The PDK used here is IHP SG13G2 with a modified .lib file: the timing, capacitance and power values were changed, while the .lef, .gds and wire RC files are unchanged. All results below are for the modified .lib, and differ from what the original PDK gives.

$ cat src/rtl/conv3x3_engine_if.sv
// rtl/conv3x3_engine_if.sv - filter load, column stream and result bus of the 3x3 convolution engine
interface conv3x3_engine_if #(
  parameter int DATA_W = 8,
  parameter int COEF_W = 8,
  parameter int ACC_W  = 21
);
  logic              filter_valid;
  logic [COEF_W-1:0] filter_in;
  logic              start;
  logic              col_valid;
  logic [DATA_W-1:0] line1;
  logic [DATA_W-1:0] line2;
  logic [DATA_W-1:0] line3;
  logic              shift_en;
  logic [ACC_W-1:0]  result;
  logic              wb_en;
  logic              row_done;
  logic              busy;
  logic              coef_ready;

  modport master (
    output filter_valid, filter_in, start, col_valid, line1, line2, line3,
    input  shift_en, result, wb_en, row_done, busy, coef_ready
  );

  modport slave (
    input  filter_valid, filter_in, start, col_valid, line1, line2, line3,
    output shift_en, result, wb_en, row_done, busy, coef_ready
  );
endinterface

$ cat src/rtl/conv3x3_engine.sv
// rtl/conv3x3_engine.sv - sliding 3x3 window over a column stream, convolved through a 3-stage MAC
module conv3x3_engine #(
  parameter int DATA_W = 8,
  parameter int COEF_W = 8,
  parameter int IMG_W  = 32,
  parameter int ACC_W  = 21
) (
  input  logic             clk,
  input  logic             rst,
  conv3x3_engine_if.slave  bus
);
  localparam int PW = DATA_W + COEF_W + 1;
  localparam int SW = PW + 2;
  localparam int CW = $clog2(IMG_W + 1);

  typedef enum logic [1:0] {IDLE, FILL, RUN, DRAIN} state_t;

  state_t                    state_q, state_d;
  logic [CW-1:0]             col_cnt_q, col_cnt_d;
  logic signed [COEF_W-1:0]  k_q [9];
  logic [3:0]                idx_q;
  logic                      coef_ready_q;
  logic [DATA_W-1:0]         w_q [3][3];
  logic [DATA_W-1:0]         nw [3][3];
  logic signed [PW-1:0]      p_q [3][3];
  logic signed [SW-1:0]      rs_q [3];
  logic signed [ACC_W-1:0]   result_q;
  logic                      v1_q, v2_q, v3_q;
  logic                      xfer, issue, load, row_done_c;

  assign bus.shift_en   = (state_q == FILL) || (state_q == RUN);
  assign xfer           = bus.shift_en && bus.col_valid;
  assign issue          = xfer && ((state_q == RUN) || (col_cnt_q == CW'(2)));
  assign load           = (state_q == IDLE) && bus.filter_valid;
  assign bus.result     = result_q;
  assign bus.wb_en      = v3_q;
  assign bus.row_done   = row_done_c;
  assign bus.busy       = (state_q != IDLE);
  assign bus.coef_ready = coef_ready_q;

  always_ff @(posedge clk or posedge rst) begin
    if (rst) begin
      state_q   <= IDLE;
      col_cnt_q <= '0;
    end else begin
      state_q   <= state_d;
      col_cnt_q <= col_cnt_d;
    end
  end

  always_comb begin
    state_d    = state_q;
    col_cnt_d  = col_cnt_q;
    row_done_c = 1'b0;
    case (state_q)
      IDLE: begin
        if (bus.start && coef_ready_q) begin
          state_d   = FILL;
          col_cnt_d = '0;
        end
      end
      FILL: begin
        if (xfer) begin
          col_cnt_d = col_cnt_q + CW'(1);
          if (col_cnt_q == CW'(2)) state_d = RUN;
        end
      end
      RUN: begin
        if (xfer) begin
          col_cnt_d = col_cnt_q + CW'(1);
          if (col_cnt_q == CW'(IMG_W - 1)) state_d = DRAIN;
        end
      end
      DRAIN: begin
        if (!v1_q && !v2_q && !v3_q) begin
          row_done_c = 1'b1;
          state_d    = IDLE;
        end
      end
      default: state_d = IDLE;
    endcase
  end

  always_ff @(posedge clk or posedge rst) begin
    if (rst) begin
      for (int i = 0; i < 9; i++) k_q[i] <= '0;
      idx_q        <= '0;
      coef_ready_q <= 1'b0;
    end else if (load) begin
      k_q[idx_q] <= bus.filter_in;
      idx_q      <= (idx_q == 4'd8) ? 4'd0 : idx_q + 4'd1;
      if (idx_q == 4'd8) coef_ready_q <= 1'b1;
    end
  end

  always_ff @(posedge clk or posedge rst) begin
    if (rst) begin
      for (int c = 0; c < 3; c++)
        for (int r = 0; r < 3; r++) w_q[c][r] <= '0;
    end else if (xfer) begin
      for (int c = 0; c < 3; c++)
        for (int r = 0; r < 3; r++) w_q[c][r] <= nw[c][r];
    end
  end

  // Window as it will look after this edge's shift; the issuing transfer feeds S1 directly.
  always_comb begin
    for (int r = 0; r < 3; r++) begin
      nw[0][r] = w_q[1][r];
      nw[1][r] = w_q[2][r];
    end
    nw[2][0] = bus.line1;
    nw[2][1] = bus.line2;
    nw[2][2] = bus.line3;
  end

  always_ff @(posedge clk or posedge rst) begin
    if (rst) begin
      for (int r = 0; r < 3; r++) begin
        for (int c = 0; c < 3; c++) p_q[r][c] <= '0;
        rs_q[r] <= '0;
      end
      result_q <= '0;
      v1_q     <= 1'b0;
      v2_q     <= 1'b0;
      v3_q     <= 1'b0;
    end else begin
      v1_q <= issue;
      v2_q <= v1_q;
      v3_q <= v2_q;
      if (issue) begin
        for (int r = 0; r < 3; r++)
          for (int c = 0; c < 3; c++)
            p_q[r][c] <= PW'($signed({1'b0, nw[c][r]})) * PW'(k_q[3*r+c]);
      end
      if (v1_q) begin
        for (int r = 0; r < 3; r++)
          rs_q[r] <= SW'(p_q[r][0]) + SW'(p_q[r][1]) + SW'(p_q[r][2]);
      end
      if (v2_q) result_q <= ACC_W'(rs_q[0]) + ACC_W'(rs_q[1]) + ACC_W'(rs_q[2]);
    end
  end
endmodule

$ cat src/flat_wrapper.sv
// flat-port wrapper written by rule: the top's interface ports become plain ports
module conv3x3_engine_flat 
#(
  parameter int DATA_W = 8,
  parameter int COEF_W = 8,
  parameter int IMG_W  = 32,
  parameter int ACC_W  = 21
)
  (clk, rst, bus_filter_valid, bus_filter_in, bus_start, bus_col_valid, bus_line1, bus_line2, bus_line3, bus_shift_en, bus_result, bus_wb_en, bus_row_done, bus_busy, bus_coef_ready);
  conv3x3_engine_if #(.DATA_W(DATA_W), .COEF_W(COEF_W), .ACC_W(ACC_W)) bus_i ();
  input  logic clk;
  input  logic rst;
  input wire logic [$bits(bus_i.filter_valid)-1:0] bus_filter_valid;
  input wire logic [$bits(bus_i.filter_in)-1:0] bus_filter_in;
  input wire logic [$bits(bus_i.start)-1:0] bus_start;
  input wire logic [$bits(bus_i.col_valid)-1:0] bus_col_valid;
  input wire logic [$bits(bus_i.line1)-1:0] bus_line1;
  input wire logic [$bits(bus_i.line2)-1:0] bus_line2;
  input wire logic [$bits(bus_i.line3)-1:0] bus_line3;
  output wire logic [$bits(bus_i.shift_en)-1:0] bus_shift_en;
  output wire logic [$bits(bus_i.result)-1:0] bus_result;
  output wire logic [$bits(bus_i.wb_en)-1:0] bus_wb_en;
  output wire logic [$bits(bus_i.row_done)-1:0] bus_row_done;
  output wire logic [$bits(bus_i.busy)-1:0] bus_busy;
  output wire logic [$bits(bus_i.coef_ready)-1:0] bus_coef_ready;
  assign bus_i.filter_valid = bus_filter_valid;
  assign bus_i.filter_in = bus_filter_in;
  assign bus_i.start = bus_start;
  assign bus_i.col_valid = bus_col_valid;
  assign bus_i.line1 = bus_line1;
  assign bus_i.line2 = bus_line2;
  assign bus_i.line3 = bus_line3;
  assign bus_shift_en = bus_i.shift_en;
  assign bus_result = bus_i.result;
  assign bus_wb_en = bus_i.wb_en;
  assign bus_row_done = bus_i.row_done;
  assign bus_busy = bus_i.busy;
  assign bus_coef_ready = bus_i.coef_ready;
  conv3x3_engine #(.DATA_W(DATA_W), .COEF_W(COEF_W), .IMG_W(IMG_W), .ACC_W(ACC_W)) u_core (.clk(clk), .rst(rst), .bus(bus_i));
endmodule
$ cat config.mk
export PLATFORM = ihp-sg13g2
export DESIGN_NAME = conv3x3_engine_flat
export DESIGN_NICKNAME = d
export VERILOG_FILES = /design/src/rtl/conv3x3_engine_if.sv /design/src/rtl/conv3x3_engine.sv /design/src/flat_wrapper.sv
export SDC_FILE = /design/constraint.sdc
export NUM_CORES = 2
export LEC_CHECK = 0
export BUFFER_PORTS_ARGS = -buffer_cell sg13g2_buf_2
export CAP_MARGIN = 20
export CELL_PAD_IN_SITES_DETAIL_PLACEMENT = 0
export CELL_PAD_IN_SITES_GLOBAL_PLACEMENT = 1
export CORE_ASPECT_RATIO = 2
export CORE_MARGIN = 22
export CORE_UTILIZATION = 54
export CTS_CLUSTER_DIAMETER = 50
export CTS_CLUSTER_SIZE = 4
export DETAILED_ROUTE_END_ITERATION = 6
export HOLD_SLACK_MARGIN = 0.08
export LIB_FILES = /design/modified/sg13g2_stdcell_typ_1p20V_25C.lib
export PLACE_DENSITY = 0.95
export RECOVER_POWER = 25
export SLEW_MARGIN = 20
export SYNTH_ARGS = -nofsm -noshare
export SYNTH_HDL_FRONTEND = slang
export SYNTH_SLANG_ARGS = --single-unit
$ cat constraint.sdc
create_clock -name clk -period 6.5 [get_ports clk]
set_input_delay 0.65 -clock clk [delete_from_list [all_inputs] [get_ports clk]]
set_output_delay 0.65 -clock clk [all_outputs]
set_load 0.05 [all_outputs]
$ cat ihp-sg13g2_excerpts/config.mk
# From ihp-sg13g2/config.mk (excerpt)
# The design's config.mk overrides what is set with ?=.
export DONT_USE_CELLS += \
sg13g2_lgcp_1 \
sg13g2_sighold \
sg13g2_slgcp_1 \
sg13g2_dfrbp_2
export IO_PLACER_V ?= Metal2
export IO_PLACER_H ?= Metal3
export MIN_ROUTING_LAYER    ?= Metal2
export MAX_ROUTING_LAYER    ?= Metal5
$ cat ihp-sg13g2_excerpts/tech.lef
# From ihp-sg13g2/lef/sg13g2_tech.lef (excerpt)
LAYER Metal1
  TYPE ROUTING ;
  DIRECTION HORIZONTAL ;
  PITCH 0.42 ;
  WIDTH 0.16 ;
END Metal1
LAYER Metal2
  TYPE ROUTING ;
  DIRECTION VERTICAL ;
  PITCH 0.48 ;
  WIDTH 0.20 ;
END Metal2
LAYER Metal3
  TYPE ROUTING ;
  DIRECTION HORIZONTAL ;
  PITCH 0.42 ;
  WIDTH 0.20 ;
END Metal3
LAYER Metal4
  TYPE ROUTING ;
  DIRECTION VERTICAL ;
  PITCH 0.48 ;
  WIDTH 0.20 ;
END Metal4
LAYER Metal5
  TYPE ROUTING ;
  DIRECTION HORIZONTAL ;
  PITCH 0.42 ;
  WIDTH 0.20 ;
END Metal5
# From ihp-sg13g2/lef/sg13g2_stdcell.lef (excerpt)
SITE CoreSite
  CLASS CORE ;
  SIZE 0.48 BY 3.78 ;
END CoreSite
$ cat ihp-sg13g2_excerpts/setRC.tcl
# From ihp-sg13g2/setRC.tcl (excerpt)
# Resistance in kohm and capacitance in pF, per um of wire. Final timing uses extracted values instead.
set_layer_rc -layer Metal2 -resistance 2.53519E-03 -capacitance 1.69121E-04
set_layer_rc -layer Metal3 -resistance 1.54329E-03 -capacitance 1.82832E-04
set_layer_rc -layer Metal4 -resistance 6.31424E-04 -capacitance 1.66454E-04
set_layer_rc -layer Metal5 -resistance 6.84051E-04 -capacitance 8.57431E-05
set_wire_rc -signal -resistance 2.07259E-03 -capacitance 1.73072E-04
set_wire_rc -clock -resistance 2.48603E-03 -capacitance 1.44812E-04
$ cat ihp-sg13g2_excerpts/modified/cells.lib
/* Modified .lib (not the original IHP SG13G2 values) */
/* An excerpt, not the whole library; the values are the modified ones that the flow read. It holds,
   for a selection of cell families, the type with the most total area after synthesis. Some cells
   of the worst setup path after layout are included. Delay tables are given for some arcs of that
   path, cut to the rows and columns near its slews and loads. Where several tables fit an arc's
   edges, the slowest sets its delay; tables that set no delay on this path are left out. Further
   tables are examples, with their first few index points only. Everything else is left out. */
/* /design/modified/sg13g2_stdcell_typ_1p20V_25C.lib (modified) */
library (sg13g2_stdcell_typ_1p20V_25C) {
  delay_model : table_lookup;
  capacitive_load_unit (1,pf);
  leakage_power_unit : "1pW";
  time_unit : "1ns";
  voltage_unit : "1V";
  nom_voltage : 1.2;
  power_lut_template (POWER_7x7ds1) {
    variable_1 : input_transition_time;
    variable_2 : total_output_net_capacitance;
  }
  lu_table_template (TIMING_DELAY_7x7ds1) {
    variable_1 : input_net_transition;
    variable_2 : total_output_net_capacitance;
  }
  power_lut_template (passive_POWER_7x1ds1) {
    variable_1 : input_transition_time;
  }
  cell (sg13g2_a21oi_1) {
    area : 9.072;
    cell_leakage_power : 70.9757;
    pin (Y) {
      direction : "output";
      function : "!((A1*A2)+B1)";
      max_capacitance : 0.3;
      timing () {
        related_pin : "A1";
        timing_sense : negative_unate;
        timing_type : combinational;
        cell_fall (TIMING_DELAY_7x7ds1) {
          index_1 ("0.0186, 0.0966");
          index_2 ("0.001, 0.0234, 0.039");
          values ( \
            "0.0244821, 0.0832517, 0.122948", \
            "0.0425522, 0.109298, 0.149352" \
          );
        }
      }
    }
    pin (A1) {
      direction : "input";
      capacitance : 0.00213988;
      rise_capacitance : 0.00212;
      fall_capacitance : 0.00215976;
    }
    pin (A2) {
      direction : "input";
      capacitance : 0.00216514;
      rise_capacitance : 0.00219803;
      fall_capacitance : 0.00213224;
    }
    pin (B1) {
      direction : "input";
      capacitance : 0.00204359;
      rise_capacitance : 0.00209365;
      fall_capacitance : 0.00199353;
    }
  }
  cell (sg13g2_and2_1) {
    area : 9.072;
    cell_leakage_power : 166.508;
    pin (X) {
      direction : "output";
      function : "(A*B)";
      max_capacitance : 0.3;
      timing () {
        related_pin : "A";
        timing_sense : positive_unate;
        timing_type : combinational;
        cell_rise (TIMING_DELAY_7x7ds1) {
          index_1 ("0.0186, 0.0966, 0.174");
          index_2 ("0.001, 0.0234");
          values ( \
            "0.0450823, 0.0918558", \
            "0.0669713, 0.114407", \
            "0.0813355, 0.129333" \
          );
        }
      }
    }
    pin (A) {
      direction : "input";
      capacitance : 0.00200862;
      rise_capacitance : 0.00201005;
      fall_capacitance : 0.00200718;
    }
    pin (B) {
      direction : "input";
      capacitance : 0.00200353;
      rise_capacitance : 0.00204571;
      fall_capacitance : 0.00196136;
    }
  }
  cell (sg13g2_buf_1) {
    area : 7.2576;
    cell_leakage_power : 97.079;
    pin (X) {
      direction : "output";
      function : "A";
      max_capacitance : 0.3;
    }
    pin (A) {
      direction : "input";
      capacitance : 0.00158437;
      rise_capacitance : 0.00160491;
      fall_capacitance : 0.00156383;
    }
  }
  cell (sg13g2_buf_2) {
    area : 9.072;
    pin (X) {
      direction : "output";
      function : "A";
      max_capacitance : 0.6;
      timing () {
        related_pin : "A";
        timing_sense : positive_unate;
        timing_type : combinational;
        cell_rise (TIMING_DELAY_7x7ds1) {
          index_1 ("0.0186, 0.0966");
          index_2 ("0.001, 0.0468");
          values ( \
            "0.0454153, 0.102224", \
            "0.0757418, 0.133426" \
          );
        }
      }
    }
    pin (A) {
      direction : "input";
      capacitance : 0.00183348;
      rise_capacitance : 0.0018641;
      fall_capacitance : 0.00180286;
    }
  }
  cell (sg13g2_dfrbpq_1) {
    area : 48.9888;
    cell_leakage_power : 515.621;
    pin (Q) {
      direction : "output";
      function : "IQ";
      max_capacitance : 0.3;
      timing () {
        related_pin : "CLK";
        timing_sense : non_unate;
        timing_type : rising_edge;
        cell_rise (TIMING_DELAY_7x7ds1) {
          index_1 ("0.0186, 0.0966, 0.174");
          index_2 ("0.001, 0.0234");
          values ( \
            "0.109418, 0.155089", \
            "0.135718, 0.181791", \
            "0.153686, 0.199675" \
          );
        }
      }
    }
    pin (CLK) {
      direction : "input";
      capacitance : 0.00196647;
      rise_capacitance : 0.00210824;
      fall_capacitance : 0.00180108;
      internal_power () {
        rise_power (passive_POWER_7x1ds1) {
          index_1 ("0.0186, 0.0966");
          values ( \
            "0.0100526, 0.00970106" \
          );
        }
      }
    }
    pin (D) {
      direction : "input";
      capacitance : 0.00100793;
      rise_capacitance : 0.00100077;
      fall_capacitance : 0.0010151;
    }
    pin (RESET_B) {
      direction : "input";
      capacitance : 0.00361153;
      rise_capacitance : 0.00361858;
      fall_capacitance : 0.00360565;
    }
    ff (IQ,IQN) {
      clear : "RESET_B'";
      clocked_on : "CLK";
      next_state : "D";
    }
  }
  cell (sg13g2_inv_1) {
    area : 5.4432;
    cell_leakage_power : 66.1534;
    pin (Y) {
      direction : "output";
      function : "!(A)";
      max_capacitance : 0.3;
      timing () {
        related_pin : "A";
        timing_sense : negative_unate;
        timing_type : combinational;
        cell_rise (TIMING_DELAY_7x7ds1) {
          index_1 ("0.0186, 0.0966");
          index_2 ("0.001, 0.0234");
          values ( \
            "0.0133671, 0.055183", \
            "0.0258917, 0.0827964" \
          );
        }
      }
    }
    pin (A) {
      direction : "input";
      capacitance : 0.00278143;
      rise_capacitance : 0.00283162;
      fall_capacitance : 0.00273124;
    }
  }
  cell (sg13g2_mux2_1) {
    area : 18.144;
    cell_leakage_power : 209.388;
    pin (X) {
      direction : "output";
      function : "(!S*A0)+(S*A1)";
      max_capacitance : 0.3;
      timing () {
        related_pin : "A0";
        timing_sense : positive_unate;
        timing_type : combinational;
        cell_fall (TIMING_DELAY_7x7ds1) {
          index_1 ("0.0186, 0.0966, 0.174");
          index_2 ("0.001, 0.0234, 0.039");
          values ( \
            "0.0719172, 0.126996, 0.154729", \
            "0.0952994, 0.151185, 0.179056", \
            "0.113014, 0.170577, 0.198669" \
          );
        }
      }
    }
    pin (A0) {
      direction : "input";
      capacitance : 0.00266933;
      rise_capacitance : 0.00271009;
      fall_capacitance : 0.00262856;
    }
    pin (A1) {
      direction : "input";
      capacitance : 0.00276923;
      rise_capacitance : 0.00280982;
      fall_capacitance : 0.00272863;
    }
    pin (S) {
      direction : "input";
      capacitance : 0.0048483;
      rise_capacitance : 0.00489273;
      fall_capacitance : 0.00480387;
    }
  }
  cell (sg13g2_nand2_1) {
    area : 7.2576;
    cell_leakage_power : 108.869;
    pin (Y) {
      direction : "output";
      function : "!(A*B)";
      max_capacitance : 0.3;
      timing () {
        related_pin : "A";
        timing_sense : negative_unate;
        timing_type : combinational;
        cell_fall (TIMING_DELAY_7x7ds1) {
          index_1 ("0.0186, 0.0966, 0.174");
          index_2 ("0.001, 0.0234");
          values ( \
            "0.0247224, 0.101796", \
            "0.0434036, 0.135791", \
            "0.0539336, 0.164982" \
          );
        }
      }
      internal_power () {
        related_pin : "B";
        rise_power (POWER_7x7ds1) {
          index_1 ("0.0186, 0.0966");
          index_2 ("0.001, 0.0234, 0.039");
          values ( \
            "0.00209078, 0.00224892, 0.00222247", \
            "0.00192727, 0.00210301, 0.00210858" \
          );
        }
      }
    }
    pin (A) {
      direction : "input";
      capacitance : 0.00259734;
      rise_capacitance : 0.00263488;
      fall_capacitance : 0.0025598;
    }
    pin (B) {
      direction : "input";
      capacitance : 0.00268031;
      rise_capacitance : 0.00278643;
      fall_capacitance : 0.00257418;
    }
  }
  cell (sg13g2_nor2_1) {
    area : 7.2576;
    cell_leakage_power : 89.5574;
    pin (Y) {
      direction : "output";
      function : "!(A+B)";
      max_capacitance : 0.3;
      timing () {
        related_pin : "A";
        timing_sense : negative_unate;
        timing_type : combinational;
        cell_rise (TIMING_DELAY_7x7ds1) {
          index_1 ("0.0186, 0.0966");
          index_2 ("0.001, 0.0234");
          values ( \
            "0.0293635, 0.121042", \
            "0.0459274, 0.142828" \
          );
        }
      }
    }
    pin (A) {
      direction : "input";
      capacitance : 0.00240214;
      rise_capacitance : 0.00237962;
      fall_capacitance : 0.00242465;
    }
    pin (B) {
      direction : "input";
      capacitance : 0.00230606;
      rise_capacitance : 0.00236429;
      fall_capacitance : 0.00224782;
    }
  }
  cell (sg13g2_o21ai_1) {
    area : 9.072;
    cell_leakage_power : 112.71;
    pin (Y) {
      direction : "output";
      function : "!((A1+A2)*B1)";
      max_capacitance : 0.3;
      timing () {
        related_pin : "A1";
        timing_sense : negative_unate;
        timing_type : combinational;
        cell_fall (TIMING_DELAY_7x7ds1) {
          index_1 ("0.0186, 0.0966");
          index_2 ("0.001, 0.0234");
          values ( \
            "0.0338302, 0.10321", \
            "0.0534449, 0.128885" \
          );
        }
      }
    }
    pin (A1) {
      direction : "input";
      capacitance : 0.00323669;
      rise_capacitance : 0.00332561;
      fall_capacitance : 0.00314776;
    }
    pin (A2) {
      direction : "input";
      capacitance : 0.00320698;
      rise_capacitance : 0.00338644;
      fall_capacitance : 0.00302751;
    }
    pin (B1) {
      direction : "input";
      capacitance : 0.00308124;
      rise_capacitance : 0.00316764;
      fall_capacitance : 0.00299485;
    }
  }
  cell (sg13g2_or2_1) {
    area : 9.072;
    cell_leakage_power : 137.874;
    pin (X) {
      direction : "output";
      function : "(A+B)";
      max_capacitance : 0.3;
      timing () {
        related_pin : "B";
        timing_sense : positive_unate;
        timing_type : combinational;
        cell_fall (TIMING_DELAY_7x7ds1) {
          index_1 ("0.0966, 0.174, 0.3294");
          index_2 ("0.001, 0.0234");
          values ( \
            "0.109719, 0.170768", \
            "0.1308, 0.193258", \
            "0.161552, 0.226818" \
          );
        }
      }
    }
    pin (A) {
      direction : "input";
      capacitance : 0.00232062;
      rise_capacitance : 0.00231174;
      fall_capacitance : 0.0023295;
    }
    pin (B) {
      direction : "input";
      capacitance : 0.00215929;
      rise_capacitance : 0.00220802;
      fall_capacitance : 0.00211055;
    }
  }
  cell (sg13g2_xnor2_1) {
    area : 14.5152;
    cell_leakage_power : 200.61;
    pin (Y) {
      direction : "output";
      function : "!(A^B)";
      max_capacitance : 0.3;
      internal_power () {
        related_pin : "B";
        rise_power (POWER_7x7ds1) {
          index_1 ("0.0186, 0.0966, 0.174");
          index_2 ("0.001, 0.0234, 0.039");
          values ( \
            "0.00731829, 0.00728787, 0.00712184", \
            "0.00700807, 0.00715311, 0.00711787", \
            "0.00701321, 0.00716594, 0.00711534" \
          );
        }
      }
    }
    pin (A) {
      direction : "input";
      capacitance : 0.00539692;
      rise_capacitance : 0.00542878;
      fall_capacitance : 0.00536506;
    }
    pin (B) {
      direction : "input";
      capacitance : 0.00488478;
      rise_capacitance : 0.00490523;
      fall_capacitance : 0.00486433;
    }
  }
  cell (sg13g2_xor2_1) {
    area : 14.5152;
    pin (X) {
      direction : "output";
      function : "(A^B)";
      max_capacitance : 0.3;
      timing () {
        related_pin : "B";
        timing_sense : positive_unate;
        timing_type : combinational;
        when : "!A";
        cell_rise (TIMING_DELAY_7x7ds1) {
          index_1 ("0.0186, 0.0966");
          index_2 ("0.001, 0.0234, 0.039");
          values ( \
            "0.0441667, 0.119975, 0.172408", \
            "0.0626438, 0.139733, 0.192611" \
          );
        }
      }
    }
    pin (A) {
      direction : "input";
      capacitance : 0.00551546;
      rise_capacitance : 0.0055811;
      fall_capacitance : 0.0054498;
    }
    pin (B) {
      direction : "input";
      capacitance : 0.00493019;
      rise_capacitance : 0.0050081;
      fall_capacitance : 0.00485227;
    }
  }
}
# results with the modified .lib
* Word-level counts from Yosys, hierarchy flattened
Index checks and enable logic that the tools add are counted.
Storage, ports and cells: input port bits 37, logic and storage cells 105, register bits after elaboration 367
Operators by class: multiplexer cells 16, eq/ne operators 13, bitwise gates (word level) 1, $mul 9, reduce and logical (&&, ||, !) cells 19, add/sub/neg operators 10, order comparisons 2
Operators with widths (number):
- 9-bit by 8-bit multiplier with 17-bit output | 9
- 72-bit bitwise mux | 1
- 18-bit by 17-bit adder with 19-bit output | 3
- 17-bit by 17-bit adder with 18-bit output | 3
- 8-bit demux with 4-bit select | 1
- 20-bit by 19-bit adder with 21-bit output | 1
- 19-bit by 19-bit adder with 20-bit output | 1
- 2-bit 2-to-1 mux | 6
- 6-bit 2-to-1 mux | 2
- 6-bit case mux with 2 select lines | 1
- 8-bit 2-to-1 mux | 1
- 2-bit by 1-bit inequality test with 1-bit output (second input constant) | 4
- 2-bit case mux with 4 select lines | 1
- 1-bit logical AND | 7
- 6-bit by 1-bit adder with 6-bit output (second input constant) | 1
- 6-bit by 2-bit == test with 1-bit output (second input constant) | 1
- 6-bit by 5-bit == test with 1-bit output (second input constant) | 1
- 2-bit inequality test (second input constant) | 3
- 6-bit AND reduction | 1
- 5-bit >= comparator (second input constant) | 1
- 5-bit by 1-bit < comparator with 1-bit output (second input constant) | 1
- 4-bit NOT with 5-bit output | 1
- 4-bit by 1-bit adder with 4-bit output (second input constant) | 1
- 2-bit == test (second input constant) | 2
- 11 further kinds | 16

* Logic depth before layout (Yosys ltp)
word-level depth 6, mapped depth 27

* Worst setup path before layout
Ideal clock, no wire load.
path kind input to register, start point input bus_line3[3], end point register u_core.p_q[14] (netlist name), setup time 84 ps, arrival time 2059 ps, stages on the path 24, data required time 6416 ps, slack 4357 ps, buffers on the path 6, cells stage by stage buf_4 nand4_1 buf_1 or2_1 buf_1 nand2b_1 nor2_1 a21oi_1 o21ai_1 xor2_1 nand2_1 and2_1 buf_1 o21ai_1 a21o_1 buf_2 a221oi_1 buf_2 o21ai_1 nand3_1 a21o_1 a221oi_1 xor2_1 o21ai_1
Between the ends: word-level cells in the longest chain between the ends 1
Ends and longest elaborated chain:
- start, declared | line flat_wrapper.sv:19 | input wire logic [$bits(bus_i.line3)-1:0] bus_line3;
- 9-bit by 8-bit multiplier with 17-bit output | line conv3x3_engine.sv:134 | p_q[r][c] <= PW'($signed({1'b0, nw[c][r]})) * PW'(k_q[3*r+c]);
- end signal, assigned by index | line conv3x3_engine.sv:134
- end, declared | line conv3x3_engine.sv:25 | logic signed [PW-1:0] p_q [3][3];
Every way passes these cells. A chain may end at the register's enable or synchronous reset.

* Final worst setup path
start point input bus_line2[1], end point register u_core.p_q[65] (netlist name)
Between the ends: word-level cells in the longest chain between the ends 1
Ends and longest elaborated chain:
- start, declared | line flat_wrapper.sv:18 | input wire logic [$bits(bus_i.line2)-1:0] bus_line2;
- 9-bit by 8-bit multiplier with 17-bit output | line conv3x3_engine.sv:134
Every way passes these cells.

* Use of the excerpt's cells after synthesis
Cells by type:
- dfrbpq_1 | number 358, area of all instances 17538.0 µm²
- xnor2_1 | number 756, area of all instances 10973.5 µm²
- nand2_1 | number 1062, area of all instances 7707.6 µm²
- o21ai_1 | number 791, area of all instances 7176.0 µm²
- buf_1 | number 587, area of all instances 4260.2 µm²
- xor2_1 | number 278, area of all instances 4035.2 µm²
- nor2_1 | number 488, area of all instances 3541.7 µm²
- a21oi_1 | number 365, area of all instances 3311.3 µm²
- mux2_1 | number 145, area of all instances 2630.9 µm²
- buf_2 | number 203, area of all instances 1841.6 µm²
- and2_1 | number 158, area of all instances 1433.4 µm²
- inv_1 | number 225, area of all instances 1224.7 µm²
- or2_1 | number 120, area of all instances 1088.6 µm²
- other types (23) | number 1164, area of all instances 12886.9 µm²
- total | number 6700, area of all instances 79649.5 µm²

* Cell delays on the worst setup path of the routed design
With extracted wires. A load is pins plus wire; the timer also models wire resistance, so a delay can differ from the table's value at that load.
Launch: path kind input to register, input arrival 0.6500 ns
Arc by arc:
- buf_2 | timing arc A->X, transitions rise->rise, wire delay to the input 0.0001 ns, input transition 0.0002 ns, fanout 6, load 0.0205 pF, arc delay 0.0623 ns
- buf_1 | timing arc A->X, transitions rise->rise, wire delay to the input 0.0002 ns, input transition 0.0413 ns, fanout 8, load 0.0294 pF, arc delay 0.1147 ns
- nand4_1 | timing arc D->Y, transitions rise->fall, wire delay to the input 0.0004 ns, input transition 0.1017 ns, fanout 4, load 0.0175 pF, arc delay 0.1997 ns
- or2_1 | timing arc B->X, transitions fall->fall, wire delay to the input 0.0003 ns, input transition 0.1854 ns, fanout 4, load 0.0135 pF, arc delay 0.1679 ns
- nand2b_1 | timing arc A_N->Y, transitions fall->fall, wire delay to the input 0.0001 ns, input transition 0.0567 ns, fanout 1, load 0.0039 pF, arc delay 0.0744 ns
- mux2_1 | timing arc A0->X, transitions fall->fall, wire delay to the input 0.0000 ns, input transition 0.0379 ns, fanout 1, load 0.0041 pF, arc delay 0.0853 ns
- o21ai_1 | timing arc B1->Y, transitions fall->rise, wire delay to the input 0.0000 ns, input transition 0.0282 ns, fanout 1, load 0.0068 pF, arc delay 0.0363 ns
- xor2_1 | timing arc B->X, transitions rise->rise, wire delay to the input 0.0001 ns, input transition 0.0752 ns, fanout 2, load 0.0106 pF, arc delay 0.0906 ns
- nand2_1 | timing arc A->Y, transitions rise->fall, wire delay to the input 0.0001 ns, input transition 0.0673 ns, fanout 2, load 0.0126 pF, arc delay 0.0811 ns
- inv_1 | timing arc A->Y, transitions fall->rise, wire delay to the input 0.0002 ns, input transition 0.0717 ns, fanout 4, load 0.0141 pF, arc delay 0.0523 ns
- a21oi_1 | timing arc A1->Y, transitions rise->fall, wire delay to the input 0.0001 ns, input transition 0.0470 ns, fanout 1, load 0.0046 pF, arc delay 0.0411 ns
- o21ai_1 | timing arc A1->Y, transitions fall->rise, wire delay to the input 0.0001 ns, input transition 0.0314 ns, fanout 1, load 0.0034 pF, arc delay 0.0645 ns
- or2_1 | timing arc B->X, transitions rise->rise, wire delay to the input 0.0000 ns, input transition 0.0511 ns, fanout 2, load 0.0106 pF, arc delay 0.0879 ns
- o21ai_1 | timing arc A1->Y, transitions rise->fall, wire delay to the input 0.0000 ns, input transition 0.0483 ns, fanout 2, load 0.0097 pF, arc delay 0.0690 ns
- a21oi_1 | timing arc A1->Y, transitions fall->rise, wire delay to the input 0.0001 ns, input transition 0.0547 ns, fanout 6, load 0.0270 pF, arc delay 0.1326 ns
- a21o_1 | timing arc A1->X, transitions rise->rise, wire delay to the input 0.0006 ns, input transition 0.1500 ns, fanout 2, load 0.0084 pF, arc delay 0.0978 ns
- nand3b_1 | timing arc B->Y, transitions rise->fall, wire delay to the input 0.0000 ns, input transition 0.0309 ns, fanout 1, load 0.0036 pF, arc delay 0.0622 ns
- a221oi_1 | timing arc A1->Y, transitions fall->rise, wire delay to the input 0.0000 ns, input transition 0.0484 ns, fanout 1, load 0.0074 pF, arc delay 0.1085 ns
- xnor2_1 | timing arc B->Y, transitions rise->rise, wire delay to the input 0.0001 ns, input transition 0.0986 ns, fanout 1, load 0.0053 pF, arc delay 0.0673 ns
- o21ai_1 | timing arc A2->Y, transitions rise->fall, wire delay to the input 0.0000 ns, input transition 0.0492 ns, fanout 1, load 0.0013 pF, arc delay 0.0363 ns
At the end point: arrival time 2.3845 ns, data required time 6.6432 ns, slack 4.2586 ns

# results with the modified .lib
==> summary.txt <==
Die Y - 587 um
Global route overflow - 0
CTS sink cnt - 358
Vias in the first global route - 37600
Share of the synthesized area in the top cell type - 0.220
Avg Cell Area, Syn - 11.9 sq um
Setup Skew - 14.8 ps
WP data required - 6640 ps
CP Launch Type - input port
Largest net degree at the start of global routing - 17
First DRT Iteration DRCs - 3267
Flops & latches, synth - 358
Setup TNS - 0 ps
Metal4 routed WL - 20600 um
CTS clk-pin slew, worst paths - 20 ps
Die area - 185000 sq um
Tcrit/Tclk final - 0.345
ANT nets after route - 0
Initial antenna violation count - 0
Detailed Routing Iterations Pass 1 - 5
Pins over their slew limit - 0
Chip width - 316 um
Min-delay src - u_core.bus.result[8]$_DFFE_PP0P_
Crit path max-delay cell type - nand4_1
Ys Warns - 1
Post_cts resized - 0
CP Data Arrival Time - 2380 ps
Min Tclk post-route - 2240 ps
Via density - 6.62
Post-CTS Hold Fix Bufs - 0
Core area - 147000 sq um
Io pins - 63
Top FF cell, synth - dfrbpq_1
Tightest Hold Check Type - flop to flop
DR DRC count - 0
Worst-Margin Slew - 524 ps
Cells after Synth - 6700
Synthesized Nets - 6737
Longest Clk Path Bufs - 3
Largest area contributor in the netlist - dfrbpq_1
Clock root cell - buf_16
Post-Route WL - 169000 um
Fin cells - 6432
Sequential fraction of the synthesis area - 0.220
Diode count - 0
First-pass GRT wire length - 258000 um
Max-fanout violation count - 1
Worst R2R Path Depth - 21
Post-synth cell types - 36
Layout area overhead - 1.59%
Clock Latency Late Sink - 240 ps
Gr usage total - 0.116
Metal3 wire length - 52400 um
Initial Utilization - 0.543
Final setup fails - 0
Hold endpoint - u_core.bus.result[8]$_DFFE_PP0P_
Fin nets - 6457
Port Buffers - 62
H-tree depth - 4
Metal2 wire length - 95500 um
CTS tree - done
Syn Std Cell Area - 79700 sq um
Most common cell in the netlist - nand2_1
Top Family by Delay on Critical Path - simple AND/OR/NAND/NOR gates
Max FO, Critical Path - 8
Reg-to-reg endpoint - u_core.p_q[133]$_DFFE_PP0P_
RSZ-0062 raised after global routing - no
Synth cell count leaders - nand2_1 (1062), o21ai_1 (791), xnor2_1 (756)
Slowest stage delay, CP - 200 ps
Status - complete, but fails checks
CP most frequent cell - o21ai_1
DP Cell Count - 6307
DP HPWL - 138000 um
Row count - 143
Crit path kind - input port to flop
FF-to-FF setup slack - 4350 ps
RD Place Congestion - 0.500
Hold Path Depth - 2
Post-CTS Setup Inserts - 0
Worst Setup End Kind - flop
Routed WL per cell - 26.2 um
Crit path buf inv count - 3
Tap cells - 0
Crit path cell chain - buf_2 > buf_1 > nand4_1 > or2_1 > nand2b_1 > mux2_1 > o21ai_1 > xor2_1 > nand2_1 > inv_1 > a21oi_1 > o21ai_1 > or2_1 > o21ai_1 > a21oi_1 > a21o_1 > nand3b_1 > a221oi_1 > xnor2_1 > o21ai_1
Failing checks - max-fanout violations
Via count - 42600
Reg2reg start - u_core.nw[41]$_DFFE_PP0P_
Ratio of cells with drive above 1 in the final layout - 0.0302
Hold Violations, Final - 0
Synth area leaders - dfrbpq_1 (22%), xnor2_1 (14%), nand2_1 (9.7%)
Relative slew margins - 0.791
CTS buffer count - 111
Number of max-cap violations - 0
Achievable Freq - 446 MHz
-- flip-flops by register name (all words and copies together) (netlist names) --
register               cells
u_core.bus.coef_ready      1
u_core.bus.result         21
u_core.bus.wb_en           1
u_core.col_cnt_q           6
u_core.idx_q               4
u_core.k_q                72
u_core.nw                 48
u_core.p_q               144
u_core.rs_q               57
u_core.state_q             2
u_core.v1_q                1
u_core.v2_q                1
-- layout by cell type (no fill, tap or decap), types with 68 or more instances in the layout --
cell	Yosys	routed
nand2_1	1062	1062
o21ai_1	791	791
xnor2_1	756	756
nor2_1	488	488
buf_1	587	426
a21oi_1	365	365
dfrbpq_1	358	358
xor2_1	278	278
inv_1	225	231
nand2b_1	227	227
a22oi_1	166	166
and2_1	158	158
mux2_1	145	145
nand3_1	145	145
a21o_1	122	122
or2_1	120	120
buf_16	0	113
nor2b_1	100	100
nor3_1	74	75
a221oi_1	69	69
nand4_1	68	68
-- worst register-to-register path, stage by stage (launching register included) --
cell,delay [ps]
dfrbpq_1,180
buf_1,120
buf_1,130
buf_1,130
nand2_2,80
o21ai_1,60
and2_1,70
xor2_1,60
xnor2_1,70
xnor2_1,60
xnor2_1,110
a21oi_1,60
o21ai_1,80
nand3_1,190
nand2b_1,80
nand2_2,70
or2_1,130
a21oi_1,60
o21ai_1,50
a221oi_1,90
xnor2_1,120
o21ai_1,50
-- cell families (layout without fill, tap and decap cells) --
family,Yosys count,count (layout),share of synthesized area
xor+xnor,1034,1034,0.188
flops,358,358,0.220
mux,145,145,0.0330
simple gates,2552,2552,0.262
compound gates,1515,1515,0.187
buf+inv,1096,828,0.110
-- cell type report --
type / count / area, sq um
sequential: 358 / 17500
fill: 8553 / 65700
clock buffer: 119 / 5180
clock inverter: 6 / 32.7
multi-input combinational: 5246 / 53400
timing repair buffer: 478 / 3560
inverter: 225 / 1220
-- per-layer routing --
metal	track usage	vias up	part of all wire
Metal1	-	21400	-
Metal5	0	-	0.000053
Metal2	0.338	19100	0.57
Metal3	0.127	2059	0.31
Metal4	0.0244	4	0.12
-- stage by stage --
stage / instance area [sq um] / util / setup WS, ps / hold WS [ps]
finish: 80900 / 0.552 / 4260 / 186
CTS: 80900 / 0.552 / 4310 / 187
global route: 80900 / 0.552 / 4060 / 195
detailed placement: 75700 / 0.517 / 4060 / 183
global placement: 75700 / 0.517 / 4120 / 183
floorplan: 79700 / - / 3040 / 130
-- how the worst max path moves through the flow --
stage | cells past startpoint | from | slack, ps | endpoint
after floorplan | 1 | rst | 3040 | u_core.bus.coef_ready$_DFFE_PP0P_
after global placement | 20 | bus_line2[1] | 4120 | u_core.p_q[65]$_DFFE_PP0P_
after detailed placement | 20 | bus_line2[1] | 4060 | u_core.p_q[65]$_DFFE_PP0P_
after CTS | 21 | u_core.nw[41]$_DFFE_PP0P_ | 4310 | u_core.p_q[133]$_DFFE_PP0P_
after global routing | 21 | u_core.nw[41]$_DFFE_PP0P_ | 4060 | u_core.p_q[133]$_DFFE_PP0P_
final | 20 | bus_line2[1] | 4260 | u_core.p_q[65]$_DFFE_PP0P_
Power is left out: the tool's default activity adds up to more than one toggle a clock period on the data nets, which glitch-free logic cannot reach.
